### config.mk
export PLATFORM = asap7
export DESIGN_NAME = spi_master_gen
export DESIGN_NICKNAME = d
export VERILOG_FILES = /design/src/rtl/spi_pkg.sv /design/src/rtl/spi_half_period_cnt.sv /design/src/rtl/spi_master_gen.sv
export SDC_FILE = /design/constraint.sdc
export NUM_CORES = 1
export LEC_CHECK = 0
export ABC_AREA = 1
export BUFFER_PORTS_ARGS = -buffer_cell BUFx4_ASAP7_75t_R
export CAP_MARGIN = 10
export CORE_UTILIZATION = 50
export CORNER = TC
export CTS_CLUSTER_DIAMETER = 20
export DETAILED_ROUTE_END_ITERATION = 6
export GPL_TIMING_DRIVEN = 0
export MAX_ROUTING_LAYER = M5
export PLACE_DENSITY = 0.72
export SLEW_MARGIN = 25
export SYNTH_ARGS = -nofsm -noshare
export SYNTH_HDL_FRONTEND = slang
export SYNTH_SLANG_ARGS = --single-unit
export TNS_END_PERCENT = 10
### constraint.sdc
# times in ps, capacitances in fF
create_clock -name clk -period 410 [get_ports clk]
set_input_delay 61.5 -clock clk [delete_from_list [all_inputs] [get_ports clk]]
set_output_delay 61.5 -clock clk [all_outputs]
set_load 1 [all_outputs]
### src/rtl/spi_pkg.sv
// spi_pkg: shared state/mode types and default widths for the SPI master
package spi_pkg;
    typedef enum logic [2:0] {IDLE, CPHA_DELAY, P0, P1, SS_HOLD} spi_state_t;
    typedef struct packed {
        logic cpol;
        logic cpha;
        logic lsb_first;
    } spi_mode_t;
    localparam int DATA_W_DEF = 8;
    localparam int DVSR_W_DEF = 16;
endpackage

### src/rtl/spi_half_period_cnt.sv
// spi_half_period_cnt: half-SCLK-period counter, tc when count reaches the divisor
module spi_half_period_cnt #(
    parameter int DVSR_W = 16
) (
    input  logic              clk,
    input  logic              reset_n,
    input  logic              i_clr,
    input  logic              i_en,
    input  logic [DVSR_W-1:0] i_dvsr,
    output logic [DVSR_W-1:0] o_cnt,
    output logic              o_tc
);
    logic [DVSR_W-1:0] r_cnt;

    // count 0..dvsr while enabled, restart on every state change
    always_ff @(posedge clk or negedge reset_n) begin
        if (!reset_n) r_cnt <= '0;
        else if (i_clr) r_cnt <= '0;
        else if (i_en) r_cnt <= r_cnt + DVSR_W'(1);
    end

    assign o_cnt = r_cnt;
    assign o_tc  = r_cnt == i_dvsr;
endmodule

### src/rtl/spi_master_gen.sv
// spi_master_gen: SPI master, all four modes, MSB/LSB first, auto slave select; SPI_LOOPBACK_EN adds internal loopback
module spi_master_gen
    import spi_pkg::*;
#(
    parameter int DATA_W = DATA_W_DEF,
    parameter int DVSR_W = DVSR_W_DEF,
    parameter int NUM_SS = 1,
    localparam int SS_W  = (NUM_SS > 1) ? $clog2(NUM_SS) : 1
) (
    input  logic              clk,
    input  logic              reset_n,
    input  logic [DATA_W-1:0] din,
    input  logic [DVSR_W-1:0] dvsr,
    input  logic              start,
    input  logic              cpol,
    input  logic              cpha,
    input  logic              lsb_first,
    input  logic [SS_W-1:0]   ss_sel,
`ifdef SPI_LOOPBACK_EN
    input  logic              loopback,
`endif
    output logic [DATA_W-1:0] dout,
    output logic              spi_done_tick,
    output logic              ready,
    output logic              sclk,
    output logic              mosi,
    input  logic              miso,
    output logic [NUM_SS-1:0] ss_n
);
    localparam int BIT_W = (DATA_W > 1) ? $clog2(DATA_W) : 1;

    spi_state_t        r_state, w_state_nx;
    spi_mode_t         r_mode, w_mode;
    logic [DVSR_W-1:0] r_dvsr, w_cnt;
    logic [DATA_W-1:0] r_tx, r_rx, r_dout, w_tx_sh, w_rx_sh;
    logic [BIT_W-1:0]  r_bit;
    logic [NUM_SS-1:0] r_ss_n;
    logic              r_sclk, r_mosi, r_done, r_ready;
    logic              w_accept, w_tc, w_last, w_clr, w_done_nx, w_pclk;
    logic              w_loop, w_loop_nx, w_tx_bit, w_rx_in;

`ifdef SPI_LOOPBACK_EN
    logic r_loop;
    // loopback choice is frozen for the whole transfer
    always_ff @(posedge clk or negedge reset_n) begin
        if (!reset_n) r_loop <= 1'b0;
        else if (w_accept) r_loop <= loopback;
    end
    assign w_loop    = r_loop;
    assign w_loop_nx = w_accept ? loopback : r_loop;
`else
    assign w_loop    = 1'b0;
    assign w_loop_nx = 1'b0;
`endif

    spi_half_period_cnt #(.DVSR_W(DVSR_W)) u_cnt (
        .clk(clk), .reset_n(reset_n), .i_clr(w_clr), .i_en(r_state != IDLE),
        .i_dvsr(r_dvsr), .o_cnt(w_cnt), .o_tc(w_tc)
    );

    assign w_accept = (r_state == IDLE) && start;
    assign w_mode   = w_accept ? {cpol, cpha, lsb_first} : r_mode;
    assign w_last   = r_bit == BIT_W'(DATA_W - 1);
    assign w_clr    = w_accept || ((r_state != IDLE) && w_tc);
    assign w_tx_bit = r_mode.lsb_first ? r_tx[0] : r_tx[DATA_W-1];
    assign w_tx_sh  = r_mode.lsb_first ? r_tx >> 1 : r_tx << 1;
    assign w_rx_in  = w_loop ? w_tx_bit : miso;
    assign w_rx_sh  = r_mode.lsb_first ? {w_rx_in, r_rx[DATA_W-1:1]} : {r_rx[DATA_W-2:0], w_rx_in};
    // done (and ss release) lands on the final cycle of SS_HOLD
    assign w_done_nx = ((r_state == P1) && w_tc && w_last && (r_dvsr == '0)) ||
                       ((r_state == SS_HOLD) && !w_tc && (w_cnt + DVSR_W'(1) == r_dvsr));
    assign w_pclk    = ((w_state_nx == P1) && !w_mode.cpha) || ((w_state_nx == P0) && w_mode.cpha);

    // next-state decode, also feeds the registered sclk lookahead
    always_comb begin
        w_state_nx = r_state;
        if (w_accept) w_state_nx = cpha ? CPHA_DELAY : P0;
        else if ((r_state != IDLE) && w_tc)
            w_state_nx = (r_state == CPHA_DELAY) ? P0 :
                         (r_state == P0)         ? P1 :
                         (r_state == P1)         ? (w_last ? SS_HOLD : P0) : IDLE;
    end

    // FSM with registered bus outputs, shift registers and select decode
    always_ff @(posedge clk or negedge reset_n) begin
        if (!reset_n) begin
            r_state <= IDLE;
            r_mode  <= '0;
            r_dvsr  <= '0;
            r_tx    <= '0;
            r_rx    <= '0;
            r_dout  <= '0;
            r_bit   <= '0;
            r_ss_n  <= '1;
            r_sclk  <= 1'b0;
            r_mosi  <= 1'b0;
            r_done  <= 1'b0;
            r_ready <= 1'b1;
        end else begin
            r_state <= w_state_nx;
            r_sclk  <= w_mode.cpol ^ w_pclk;
            r_done  <= w_done_nx;
            r_ready <= w_state_nx == IDLE;
            if (w_accept) begin
                r_mode <= w_mode;
                r_dvsr <= dvsr;
                r_tx   <= din;
                r_bit  <= '0;
                r_mosi <= !w_loop_nx && (lsb_first ? din[0] : din[DATA_W-1]);
                r_ss_n <= w_loop_nx ? '1 : ~(NUM_SS'(1) << ss_sel);
            end
            if ((r_state == P0) && w_tc) r_rx <= w_rx_sh;
            if ((r_state == P1) && w_tc && !w_last) begin
                r_tx   <= w_tx_sh;
                r_bit  <= r_bit + BIT_W'(1);
                r_mosi <= !w_loop && (r_mode.lsb_first ? w_tx_sh[0] : w_tx_sh[DATA_W-1]);
            end
            if (w_done_nx) begin
                r_ss_n <= '1;
                r_dout <= r_rx;
            end
        end
    end

    assign dout          = r_dout;
    assign spi_done_tick = r_done;
    assign ready         = r_ready;
    assign sclk          = r_sclk;
    assign mosi          = r_mosi;
    assign ss_n          = r_ss_n;
endmodule

Word-level counts from Yosys, hierarchy flattened:

Index checks and enable logic that the tools add are counted.

* register bits: 70
* input bits: 32
* output and inout port bits: 13
* logic and storage cells: 75

* add/subtract/negate cells: 2
* equality and inequality tests: 9
* shifts and indexed selects: 1
* mux-type cells: 22
* bitwise operators: 2
* reduce and logical (&&, ||, !) cells: 24

Operators by type and width (count)
* 16-bit == test: 2
* 16-bit 2-to-1 mux: 2
* 8-bit 2-to-1 mux: 4
* 3-bit 2-to-1 mux: 9
* 16-bit by 1-bit adder with 16-bit output, second input constant: 1
* 16-bit logical NOT: 1
* 3-bit by 2-bit == test with 1-bit output, second input constant: 4
* 1-bit logical AND: 11
* 3-bit == test, second input constant: 2
* 3-bit logical NOT: 2
* 1-bit 2-to-1 mux: 6
* 2-bit nonzero test: 3
* 3-bit by 1-bit adder with 3-bit output, second input constant: 1
* 3-bit by 1-bit == test with 1-bit output, second input constant: 1
* 1-bit logical NOT: 3
* 1-bit logical OR: 3
* 3-bit nonzero test: 1
* 2-bit 2-to-1 mux: 1
* 1-bit inverter: 1
* 1-bit by 1-bit left shift with 1-bit output, first input constant: 1
* 1-bit XOR: 1

Longest topological paths before layout:

Gate-level depths: netlist (run 1).

* depth after elaboration: 11
* depth in mapped cells: 13

By module:

From an unflattened synthesis (run 1), not the netlist that was laid out.

* cell total of the unflattened synthesis: 578
* area, all modules: 75.466 µm²

By module, submodules not included
* spi_master_gen: times used 1, cells each 428, area an instance 55.885 µm²
* spi_half_period_cnt: times used 1, cells each 150, area an instance 19.581 µm²

Least setup slack after synthesis (run 1):

Ideal clock, no wire load.

* path kind: reg-to-reg
* from: reg u_cnt.r_cnt[3] (netlist: u_cnt.o_cnt[3])
* to: reg r_dout[0] (netlist: dout[0])
* setup time: 24.1 ps
* arrival time: 327.1 ps
* path slack: 58.9 ps
* stages on the path, launching flop included: 12
* buffers on the path: 1
* path through: DFFASRHQNx1 > INVx1 > NAND3x1 > NOR2x2 > BUFx12f > NAND3x2 > INVx2 > OAI21x1 > NOR3x1 > AOI21x1 > NAND2x1 > NAND2x1

* word-level cells in the longest chain between the ends: 5
* elaborated cells between the ends (all ways): 10
* those cells by class: 1 x add/sub; 2 x eq/ne; 7 x reduce/logical

RTL lines
* start, declared: RTL line spi_half_period_cnt.sv:13 `logic [DVSR_W-1:0] r_cnt;`
* start signal, assigned: RTL line spi_half_period_cnt.sv:19 `else if (i_en) r_cnt <= r_cnt + DVSR_W'(1);`
* branches (longest 4 deep; another with 16-bit by 1-bit adder with 16-bit output)
* 1-bit logical OR (*): RTL line spi_master_gen.sv:70 `assign w_done_nx = ((r_state == P1) && w_tc && w_last && (r_dvsr == '0)) ||`
* end signal, assigned: RTL line spi_master_gen.sv:120 `r_dout <= r_rx;`
* end, declared: RTL line spi_master_gen.sv:35 `logic [DATA_W-1:0] r_tx, r_rx, r_dout, w_tx_sh, w_rx_sh;`

Every way passes the cells marked *.
A chain may end at the register's enable or synchronous reset.

Worst setup path after layout (run 1):

* from: reg u_cnt.r_cnt[0] (netlist: u_cnt.o_cnt[0])
* to: reg r_dout[5] (netlist: dout[5])

The elaborated chain is that of the path after synthesis.

==> results of run 1 <==
## worst register-to-register path, stage by stage (launching register included)
cell	delay, ps
DFFASRHQNx1	68
BUFx12f	26
NOR2x2	19
NAND2x2	29
NOR2x2	28
NAND2x1	34
XOR2x2	36
NAND3x1	21
NOR3x1	16
AOI21x1	56
NAND2x1	26
NAND2x1	18
## layer usage
layer  vias up  global-route usage  part of all wire
M7           -                   -                 0
M6           0                   -                 0
M5           0             0.03083             0.028
M4          33             0.01619             0.065
M3         209              0.1684              0.48
M2        2734              0.2158              0.42
M1        1934                   -                 -
## worst paths after layout
check,startpoint,end,cells past startpoint
worst max register to register,u_cnt.o_cnt[0],dout[5],11
worst max-delay path,u_cnt.o_cnt[0],dout[5],11
min in group clk,din[2],r_tx[2],3
max in group asynchronous,reset_n,ready,1
worst min-delay path,reset_n,r_tx[2],1
worst min register to register,r_tx[4],r_tx[4],1
## registers in the layout, indices dropped and copies added (netlist names)
register	count
ready	1
r_bit	3
mosi	1
r_tx	8
dout	8
ss_n	1
r_dvsr	16
r_mode	3
spi_done_tick	1
r_state	3
sclk	1
r_rx	8
u_cnt.o_cnt	16
## cell families (layout without fill, tap and decap cells)
kind of cell    after synthesis  after routing
flops                        70             70
other cells                   1             70
xor+xnor                     42             42
buf+inv                      92            152
simple gates                238            238
compound gates              106            106
## cell usage after synthesis
| cell type | number |
|---|---|
| AO32x1 | 3 |
| INVx2 | 4 |
| NOR2x1 | 80 |
| AND2x4 | 1 |
| AOI22x1 | 8 |
| NAND3x2 | 2 |
| AND2x2 | 9 |
| OR4x1 | 2 |
| OR3x1 | 5 |
| AND3x1 | 30 |
| DFFASRHQNx1 | 70 |
| BUFx2 | 16 |
| OAI22x1 | 2 |
| NAND3x1 | 8 |
| INVx1 | 61 |
| OAI21x1 | 18 |
| BUFx6f | 2 |
| AO21x1 | 55 |
| NAND2x1 | 80 |
| BUFx4f | 1 |
| BUFx12f | 2 |
| OA21x2 | 3 |
| XOR2x2 | 26 |
| TIEHIx1 | 1 |
| AOI21x1 | 10 |
| NOR3x1 | 9 |
| NAND2x2 | 2 |
| BUFx3 | 5 |
| NOR2x2 | 4 |
| XNOR2x2 | 16 |
| OA211x2 | 5 |
| AOI221x1 | 2 |
| INVx4 | 1 |
| AND4x1 | 6 |
## placed cells by master (no fill, tap or decap), types with 9 or more instances in the layout
cell type | netlist | routed
NOR3x1 | 9 | 9
XNOR2x2 | 16 | 16
BUFx2 | 16 | 17
NOR2x1 | 80 | 80
XOR2x2 | 26 | 26
AO21x1 | 55 | 55
AOI21x1 | 10 | 10
TIEHIx1 | 1 | 70
AND2x2 | 9 | 9
BUFx4 | 0 | 53
OAI21x1 | 18 | 18
NAND2x1 | 80 | 80
DFFASRHQNx1 | 70 | 70
INVx1 | 61 | 61
AND3x1 | 30 | 30
## final cells by class
class	count	share of cell area
tap	88	0.03020
tie	70	0.03604
sequential	70	0.3123
inverter	66	0.03518
clock buffer	13	0.01853
timing repair buffer	44	0.05286
buffer	26	0.02986
multi-input combinational	386	0.4816
clock inverter	3	0.003432
## through the flow
step	util	instance area (µm²)	cells	setup WS, ps	total power, mW
2_1_floorplan	-	76.03	618	58.87	0.8400
3_3_place_gp	0.5808	83.09	750	19.38	0.9056
3_5_place_dp	0.5808	83.09	750	16.76	0.9130
4_1_cts	0.5939	84.96	766	17.72	1.063
5_1_grt	0.5939	84.96	766	3.526	1.101
6_report	0.5939	84.96	766	15.75	1.059
## report_power, final
group          internal, mW  switching (mW)  total, mW
clock                0.0742          0.0758      0.150
sequential            0.243          0.0668      0.310
combinational         0.287           0.311      0.598
total                 0.605           0.454       1.06
==> flow_summary.ini, run 1 <==
[die]
num_rows = 44
die_y_um = 14.08
die_x_um = 14.08
die_area_um2 = 198.4
initial_core_util = 0.5104
boundaryPins = 45
core-area_um2 = 143.1

[critical_path]
crit_buf_inv = 1
cp_max_fo = 9
arrival_ps = 441
cp.required_ps = 456
path_cells = BUFx12f, NOR2x2, NAND2x2, NOR2x2, NAND2x1, XOR2x2, NAND3x1, NOR3x1, AOI21x1, NAND2x1, NAND2x1
cp_top_family = simple AND/OR/NAND/NOR gates
worstSetupEndpointType = flop
critical_path_class = reg2reg
cp_slowest_cell = DFFASRHQNx1
crit_path_start_kind = flop
critPathMaxStageDelay_ps = 68
path_common_cell = NAND2x1
r2r_slack_ps = 16

[cts]
cts_tree = built
clk_latency_ps = 66
htree_levels = 3
cts_setup_buffers = 0
root_buffer = BUFx4
numClockSinks = 70
clk_path_buf_depth = 2
clk_pin_slew_ps = 25
ctsHoldBuffers = 0
cts_resized = 0
numCtsBuffers = 9

[routing]
num_vias = 4910
drt-m2-wl_um = 565
routed_wl_mm = 1.338
first_iter_violations = 110
drt_pass1_iterations = 4
antenna_left = 0
route.m3.wl_um = 647
wl_per_cell_um = 1.747
via_per_inst = 6.410
drc_errors = 0
wl_m4_um = 87

[pwr]
leakage_nw = 61.43
ir_worst_vdd_uv = 3145
power.density_nw_per_um2 = 12460

[placed_design]
gp_congestion = 0.6001
post-dp-hpwl_mm = 1.041
io_buffer_count = 44

[sta]
final_period_minus_worst_setup_slack_ps = 394.3
final.setup.tns_ps = 0
post-route-period-util = 0.9616
tightestPinTransition_ps = 191.4
slew_viol_final = 0
whs_ps = 15.45
fin_worst_skew_ps = 4.673
rsz0062_at_grt = false
report.final.hold_viol_count = 0
relSlewSlack = 0.4018
setup_viol = 0
fmax_mhz = 2536

[yosys]
seq_area_frac_synth = 0.3634
synth.top_cell.area_share = 0.3634
synthSimpleGateAreaFrac = 0.3149
synthXorXnorAreaFrac = 0.09225
ys_seq_elements = 70
syn_area_per_cell_um2 = 0.1330
netlist_top_cells_area = DFFASRHQNx1 (36%), NAND2x1 (9.6%), NOR2x1 (9.6%)
synth-compound-area-share = 0.1532
ys_types = 34
synthAdderAreaFrac = 0
syn_inst = 549
synth_comb_area_leader = simple AND/OR/NAND/NOR gates
syn_area_um2 = 73.02
yosysWarnings = 1
yosys.area.top_type = DFFASRHQNx1

[status]
status = finished, final reports clean

[grt]
grt_max_degree = 71
grt_overflow = 0
grt_usage = 0.1145
grt_first_pass_wirelength_mm = 2.208
grt_pass1_vias = 4588

[final_layout]
ff_latch_area_um2 = 26.54
nNetsFinal = 705
multi_input_area_um2 = 40.91
num_antenna_cells = 0
drive_above_1_share = 0.2345
nFillCells = 821
area_growth_pct = 16.35

[run]
drv_cap = 0

[hold_path]
hp-class = in2async
No activity file was read; power rests on OpenSTA's default activity.
==> run 2: changes to the inputs <==
--- a/config.mk
+++ b/config.mk
@@ -15,6 +15,7 @@
 export GPL_TIMING_DRIVEN = 0
 export MAX_ROUTING_LAYER = M5
 export PLACE_DENSITY = 0.72
+export RECOVER_POWER = 100
 export SLEW_MARGIN = 25
 export SYNTH_ARGS = -nofsm -noshare
 export SYNTH_HDL_FRONTEND = slang
==> run 2 against run 1 <==
Effect of this change:
- the run now ends with slew limit unresolved
- first-iteration DRC count shrank 2.7%
- design area down 0.15%
- global-route usage is the same
- clock power about the same
- clock skew increased by 0.067 ps
- count of clock-buffer cells in the layout is the same
- utilization shrank 0.092 points
- via count shrank 0.22%
- register-to-register slack hardly changed
- fmax hardly changed
- total power barely moved
- hold slack improved by 5.3 ps
- critical path type unchanged
- largest cell class unchanged
==> flow_summary.ini, run 2 (same netlist as run 1, synthesis figures left out) <==
[placed_design]
post-dp-hpwl_mm = 1.041
io_buffer_count = 44
gp_congestion = 0.6001
dp_cells = 750

[routing]
first_iter_violations = 107
antenna_left = 0
routed_wl_mm = 1.337
route.m3.wl_um = 647
wl_per_cell_um = 1.745
drt-m2-wl_um = 565
num_vias = 4899
via_per_inst = 6.396
wl_m4_um = 87
drc_errors = 0
drt_pass1_iterations = 4

[cts]
numClockSinks = 70
clk_path_buf_depth = 2
htree_levels = 3
clk_latency_ps = 66
root_buffer = BUFx4
cts_tree = built
ctsHoldBuffers = 0
numCtsBuffers = 9
clk_pin_slew_ps = 25
cts_setup_buffers = 0
cts_resized = 0

[critical_path]
worstSetupEndpointType = flop
arrival_ps = 441
path_common_cell = NAND2x1
critPathMaxStageDelay_ps = 68
cp_slowest_cell = DFFASRHQNx1
cp_top_family = simple AND/OR/NAND/NOR gates
r2r_slack_ps = 16
reg2reg_to = dout[5]
critical_path_class = reg2reg
crit_path_start_kind = flop
rr_startpoint = u_cnt.o_cnt[0]
path_cells = BUFx12f, NOR2x2, NAND2x2, NOR2x2, NAND2x1, XOR2x2, NAND3x1, NOR3x1, AOI21x1, NAND2x1, NAND2x1
crit_buf_inv = 1
reg2reg_depth = 11
cp.required_ps = 456
cp_max_fo = 9

[hold_path]
whs_endpoint = r_tx[2]
hold_depth = 3
min_from = din[2]
hp-class = in2reg

[status]
status = finished with violations
violations = slew limit

[pwr]
switching_power_mw = 0.4529
power.density_nw_per_um2 = 12470
p_sw_frac = 0.4283
ir_worst_vdd_uv = 3146
power_frac_seq = 0.293
p_int_mw = 0.6047
clockPowerShare = 0.142
leakage_nw = 61.18
combPwrFrac = 0.565

[sta]
post-route-period-util = 0.9616
fin_worst_skew_ps = 4.740
setup_viol = 0
final.setup.tns_ps = 0
tightestPinTransition_ps = 328.5
relSlewSlack = -0.02668
fmax_mhz = 2536
final_period_minus_worst_setup_slack_ps = 394.3
slew_viol_final = 50
rsz0062_at_grt = false
report.final.hold_viol_count = 0

[die]
num_rows = 44
core-area_um2 = 143.1
initial_core_util = 0.5104
boundaryPins = 45
die_y_um = 14.08
die_x_um = 14.08
die_area_um2 = 198.4

[grt]
grt_overflow = 0
grt_pass1_vias = 4588
grt_usage = 0.1145
grt_max_degree = 71
grt_first_pass_wirelength_mm = 2.208

[final_layout]
mostFrequentLayoutCell = NOR2x1
final_cell_mix = NOR2x1 (81), NAND2x1 (80), DFFASRHQNx1 (70), TIEHIx1 (70), INVx1 (62)
instances_no_fill = 766
nFillCells = 820
drive_above_1_share = 0.2316
num_antenna_cells = 0
nNetsFinal = 705
area_growth_pct = 16.17

[run]
drv_cap = 0
==> run 2: cell types whose count changed in the layout (fill, tap and decap cells not counted) <==
cell    delta
BUFx2      +3
BUFx3      -2
BUFx4      -1
INVx1      +1
INVx2      -1
NOR2x1     +1
NOR2x2     -1
==> run 2: tightest hold or removal path: cells and delay by family <==
family | cells | cell delay (ps)
AO/OA/AOI/OAI | 2 | 19
buffers and inverters | 1 | 22
==> run 2: power by group through the flow <==
stage / Clock [mW] / Combinational, mW / Sequential (mW)
2_1_floorplan: 0 / 0.535 / 0.305
3_3_place_gp: 0 / 0.592 / 0.314
3_5_place_dp: 0 / 0.598 / 0.315
4_1_cts: 0.153 / 0.600 / 0.310
5_1_grt: 0.159 / 0.626 / 0.315
6_report: 0.150 / 0.598 / 0.310
==> run 2: metrics by stage <==
stage          worst slack [ps]  hold slack, ps  cell area [µm²]  power, mW  utilization
6_report                  15.74           20.72            84.83      1.058       0.5929
5_1_grt                   3.526           15.41            84.83      1.100       0.5929
4_1_cts                   17.72           18.44            84.96      1.063       0.5939
3_5_place_dp              16.76           57.28            83.09     0.9130       0.5808
3_3_place_gp              19.38           56.24            83.09     0.9056       0.5808
2_1_floorplan             58.87           34.83            76.03     0.8400            -
==> run 2: routing by layer <==
layer | vias to the layer above | GRT usage | part of all wire
M7 | - | - | 0
M3 | 210 | 0.1684 | 0.48
M6 | 0 | - | 0
M1 | 1934 | - | -
M5 | 0 | 0.03083 | 0.028
M4 | 33 | 0.01619 | 0.065
M2 | 2722 | 0.2158 | 0.42
==> run 2: layout make-up <==
type / count / area, µm² / area share
buffer: 26 / 2.508 / 0.02956
sequential: 70 / 26.54 / 0.3128
multi-input combinational: 386 / 40.85 / 0.4816
clock inverter: 3 / 0.2916 / 0.003438
timing repair buffer: 44 / 4.461 / 0.05260
inverter: 66 / 2.974 / 0.03506
tap: 88 / 2.566 / 0.03025
tie: 70 / 3.062 / 0.03609
clock buffer: 13 / 1.575 / 0.01856
==> run 2: worst max-delay path by stage <==
stage / slack, ps / start / depth (start not counted) / endpoint
5_1_grt: 4 / u_cnt.o_cnt[0] / 11 / dout[5]
3_5_place_dp: 17 / u_cnt.o_cnt[0] / 11 / dout[5]
3_3_place_gp: 19 / u_cnt.o_cnt[3] / 11 / dout[3]
2_1_floorplan: 59 / u_cnt.o_cnt[3] / 11 / dout[0]
6_report: 16 / u_cnt.o_cnt[0] / 11 / dout[5]
4_1_cts: 18 / u_cnt.o_cnt[0] / 11 / dout[5]
==> run 3: changes to the inputs <==
--- a/config.mk
+++ b/config.mk
@@ -10,6 +10,7 @@
 export CAP_MARGIN = 10
 export CORE_UTILIZATION = 50
 export CORNER = TC
+export CTS_BUF_LIST = BUFx16f_ASAP7_75t_R
 export CTS_CLUSTER_DIAMETER = 20
 export DETAILED_ROUTE_END_ITERATION = 6
 export GPL_TIMING_DRIVEN = 0
==> run 3 against run 2 <==
Effect of this change:
- the flow now finishes without violations
- critical path depth is the same
- die area did not move
- non-clock buffer count unchanged
- worst setup slack got worse by 0.21 ps
- clock power rose by 67%
- via count increased by 0.22%
- combinational power barely moved
- largest cell class unchanged
==> flow_summary.ini, run 3 (same netlist as run 1, synthesis figures left out) <==
[critical_path]
path_common_cell = NAND2x1
critical_path_class = reg2reg
path_cells = BUFx12f, NOR2x2, NAND2x2, NOR2x2, NAND2x1, XOR2x2, NAND3x1, NOR3x1, AOI21x1, NAND2x1, NAND2x1
worstSetupEndpointType = flop
crit_path_start_kind = flop
arrival_ps = 421
cp_top_family = simple AND/OR/NAND/NOR gates
crit_buf_inv = 1
cp_max_fo = 9
cp_slowest_cell = DFFASRHQNx1
critPathMaxStageDelay_ps = 64
cp.required_ps = 436

[status]
status = finished, final reports clean

[cts]
numCtsBuffers = 9
cts_tree = built
clk_pin_slew_ps = 12
root_buffer = BUFx16f
numClockSinks = 70
clk_latency_ps = 48
htree_levels = 3
ctsHoldBuffers = 0
clk_path_buf_depth = 2
cts_setup_buffers = 0
cts_resized = 0

[final_layout]
drive_above_1_share = 0.2301
nFillCells = 816
area_growth_pct = 18.27
nNetsFinal = 705
final_cell_mix = NOR2x1 (81), NAND2x1 (80), DFFASRHQNx1 (70), TIEHIx1 (70), INVx1 (63)
multi_input_area_um2 = 40.85
ff_latch_area_um2 = 26.54
num_antenna_cells = 0
mostFrequentLayoutCell = NOR2x1

[sta]
fin_worst_skew_ps = 3.992
fmax_mhz = 2535
final_period_minus_worst_setup_slack_ps = 394.5
tightestPinTransition_ps = 317.9
setup_viol = 0
whs_ps = 41.45
post-route-period-util = 0.9621
slew_viol_final = 0
relSlewSlack = 0.006586
report.final.hold_viol_count = 0
rsz0062_at_grt = false
final.setup.tns_ps = 0

[die]
num_rows = 44
die_y_um = 14.08
die_area_um2 = 198.4
boundaryPins = 45
die_x_um = 14.08
core-area_um2 = 143.1
initial_core_util = 0.5104

[routing]
antenna_left = 0
drt_pass1_iterations = 4
first_iter_violations = 95
num_vias = 4910
wl_per_cell_um = 1.764
drc_errors = 0
routed_wl_mm = 1.351
via_per_inst = 6.410

[placed_design]
io_buffer_count = 44
gp_congestion = 0.6001
post-dp-hpwl_mm = 1.041

[pwr]
power.density_nw_per_um2 = 13430
leakage_nw = 63.97
ir_worst_vdd_uv = 3435
p_total_mw = 1.160

[grt]
grt_usage = 0.1154
grt_pass1_vias = 4611
grt_first_pass_wirelength_mm = 2.225
grt_max_degree = 71
grt_overflow = 0

[run]
drv_cap = 0

[hold_path]
hp-class = in2reg
[run 3: stage by stage]
step	worst slack, ps	instance area (µm²)	cells	util
floorplan	58.87	76.03	618	-
global placement	19.38	83.09	750	0.5808
detailed placement	16.76	83.09	750	0.5808
CTS	17.27	86.49	766	0.6046
global route	2.510	86.36	766	0.6036
finish	15.52	86.36	766	0.6036
[run 3: where the power goes]
part	internal (mW)	switching, mW	leakage (nW)	total, mW
sequential	0.246	0.0670	11.1	0.313
clock	0.156	0.0933	5.14	0.250
combinational	0.287	0.310	47.7	0.597
[run 3: cell type report]
| type | count | area share |
|---|---|---|
| Buffer | 26 | 0.02904 |
| Clock buffer | 9 | 0.03343 |
| Clock inverter | 7 | 0.005909 |
| Inverter | 66 | 0.03444 |
| Multi-Input combinational cell | 386 | 0.4731 |
| Sequential cell | 70 | 0.3073 |
| Tap cell | 88 | 0.02971 |
| Tie cell | 70 | 0.03546 |
| Timing Repair Buffer | 44 | 0.05166 |
[run 3: worst paths after layout]
| kind | start | end | slack, ps | cells past startpoint |
|---|---|---|---|---|
| worst max-delay path | u_cnt.o_cnt[0] | dout[5] | 16 | 11 |
| worst min register to register | r_tx[4] | r_tx[4] | 57 | 1 |
| worst min-delay path | din[3] | r_tx[3] | 41 | 3 |
| worst max register to register | u_cnt.o_cnt[0] | dout[5] | 16 | 11 |
| max in group asynchronous | reset_n | ready | 211 | 1 |
| min in group asynchronous | reset_n | r_tx[2] | 75 | 1 |
[run 3: worst register-to-register path: cells and delay by family (launching register included)]
kind,cells,stage delay (ps)
DFF,1,64
xor gates and xnor gates,1,36
AOI/OAI and AO/OA,1,56
buffers and inverters,1,26
and+or+nand+nor,8,192
[run 3: layer usage]
layer	wire length [µm]	track usage	up-vias
M6	0	-	0
M5	37	0.03020	0
M2	568	0.2177	2733
M7	0	-	-
M1	-	-	1934
M3	651	0.1703	208
M4	94	0.01619	35
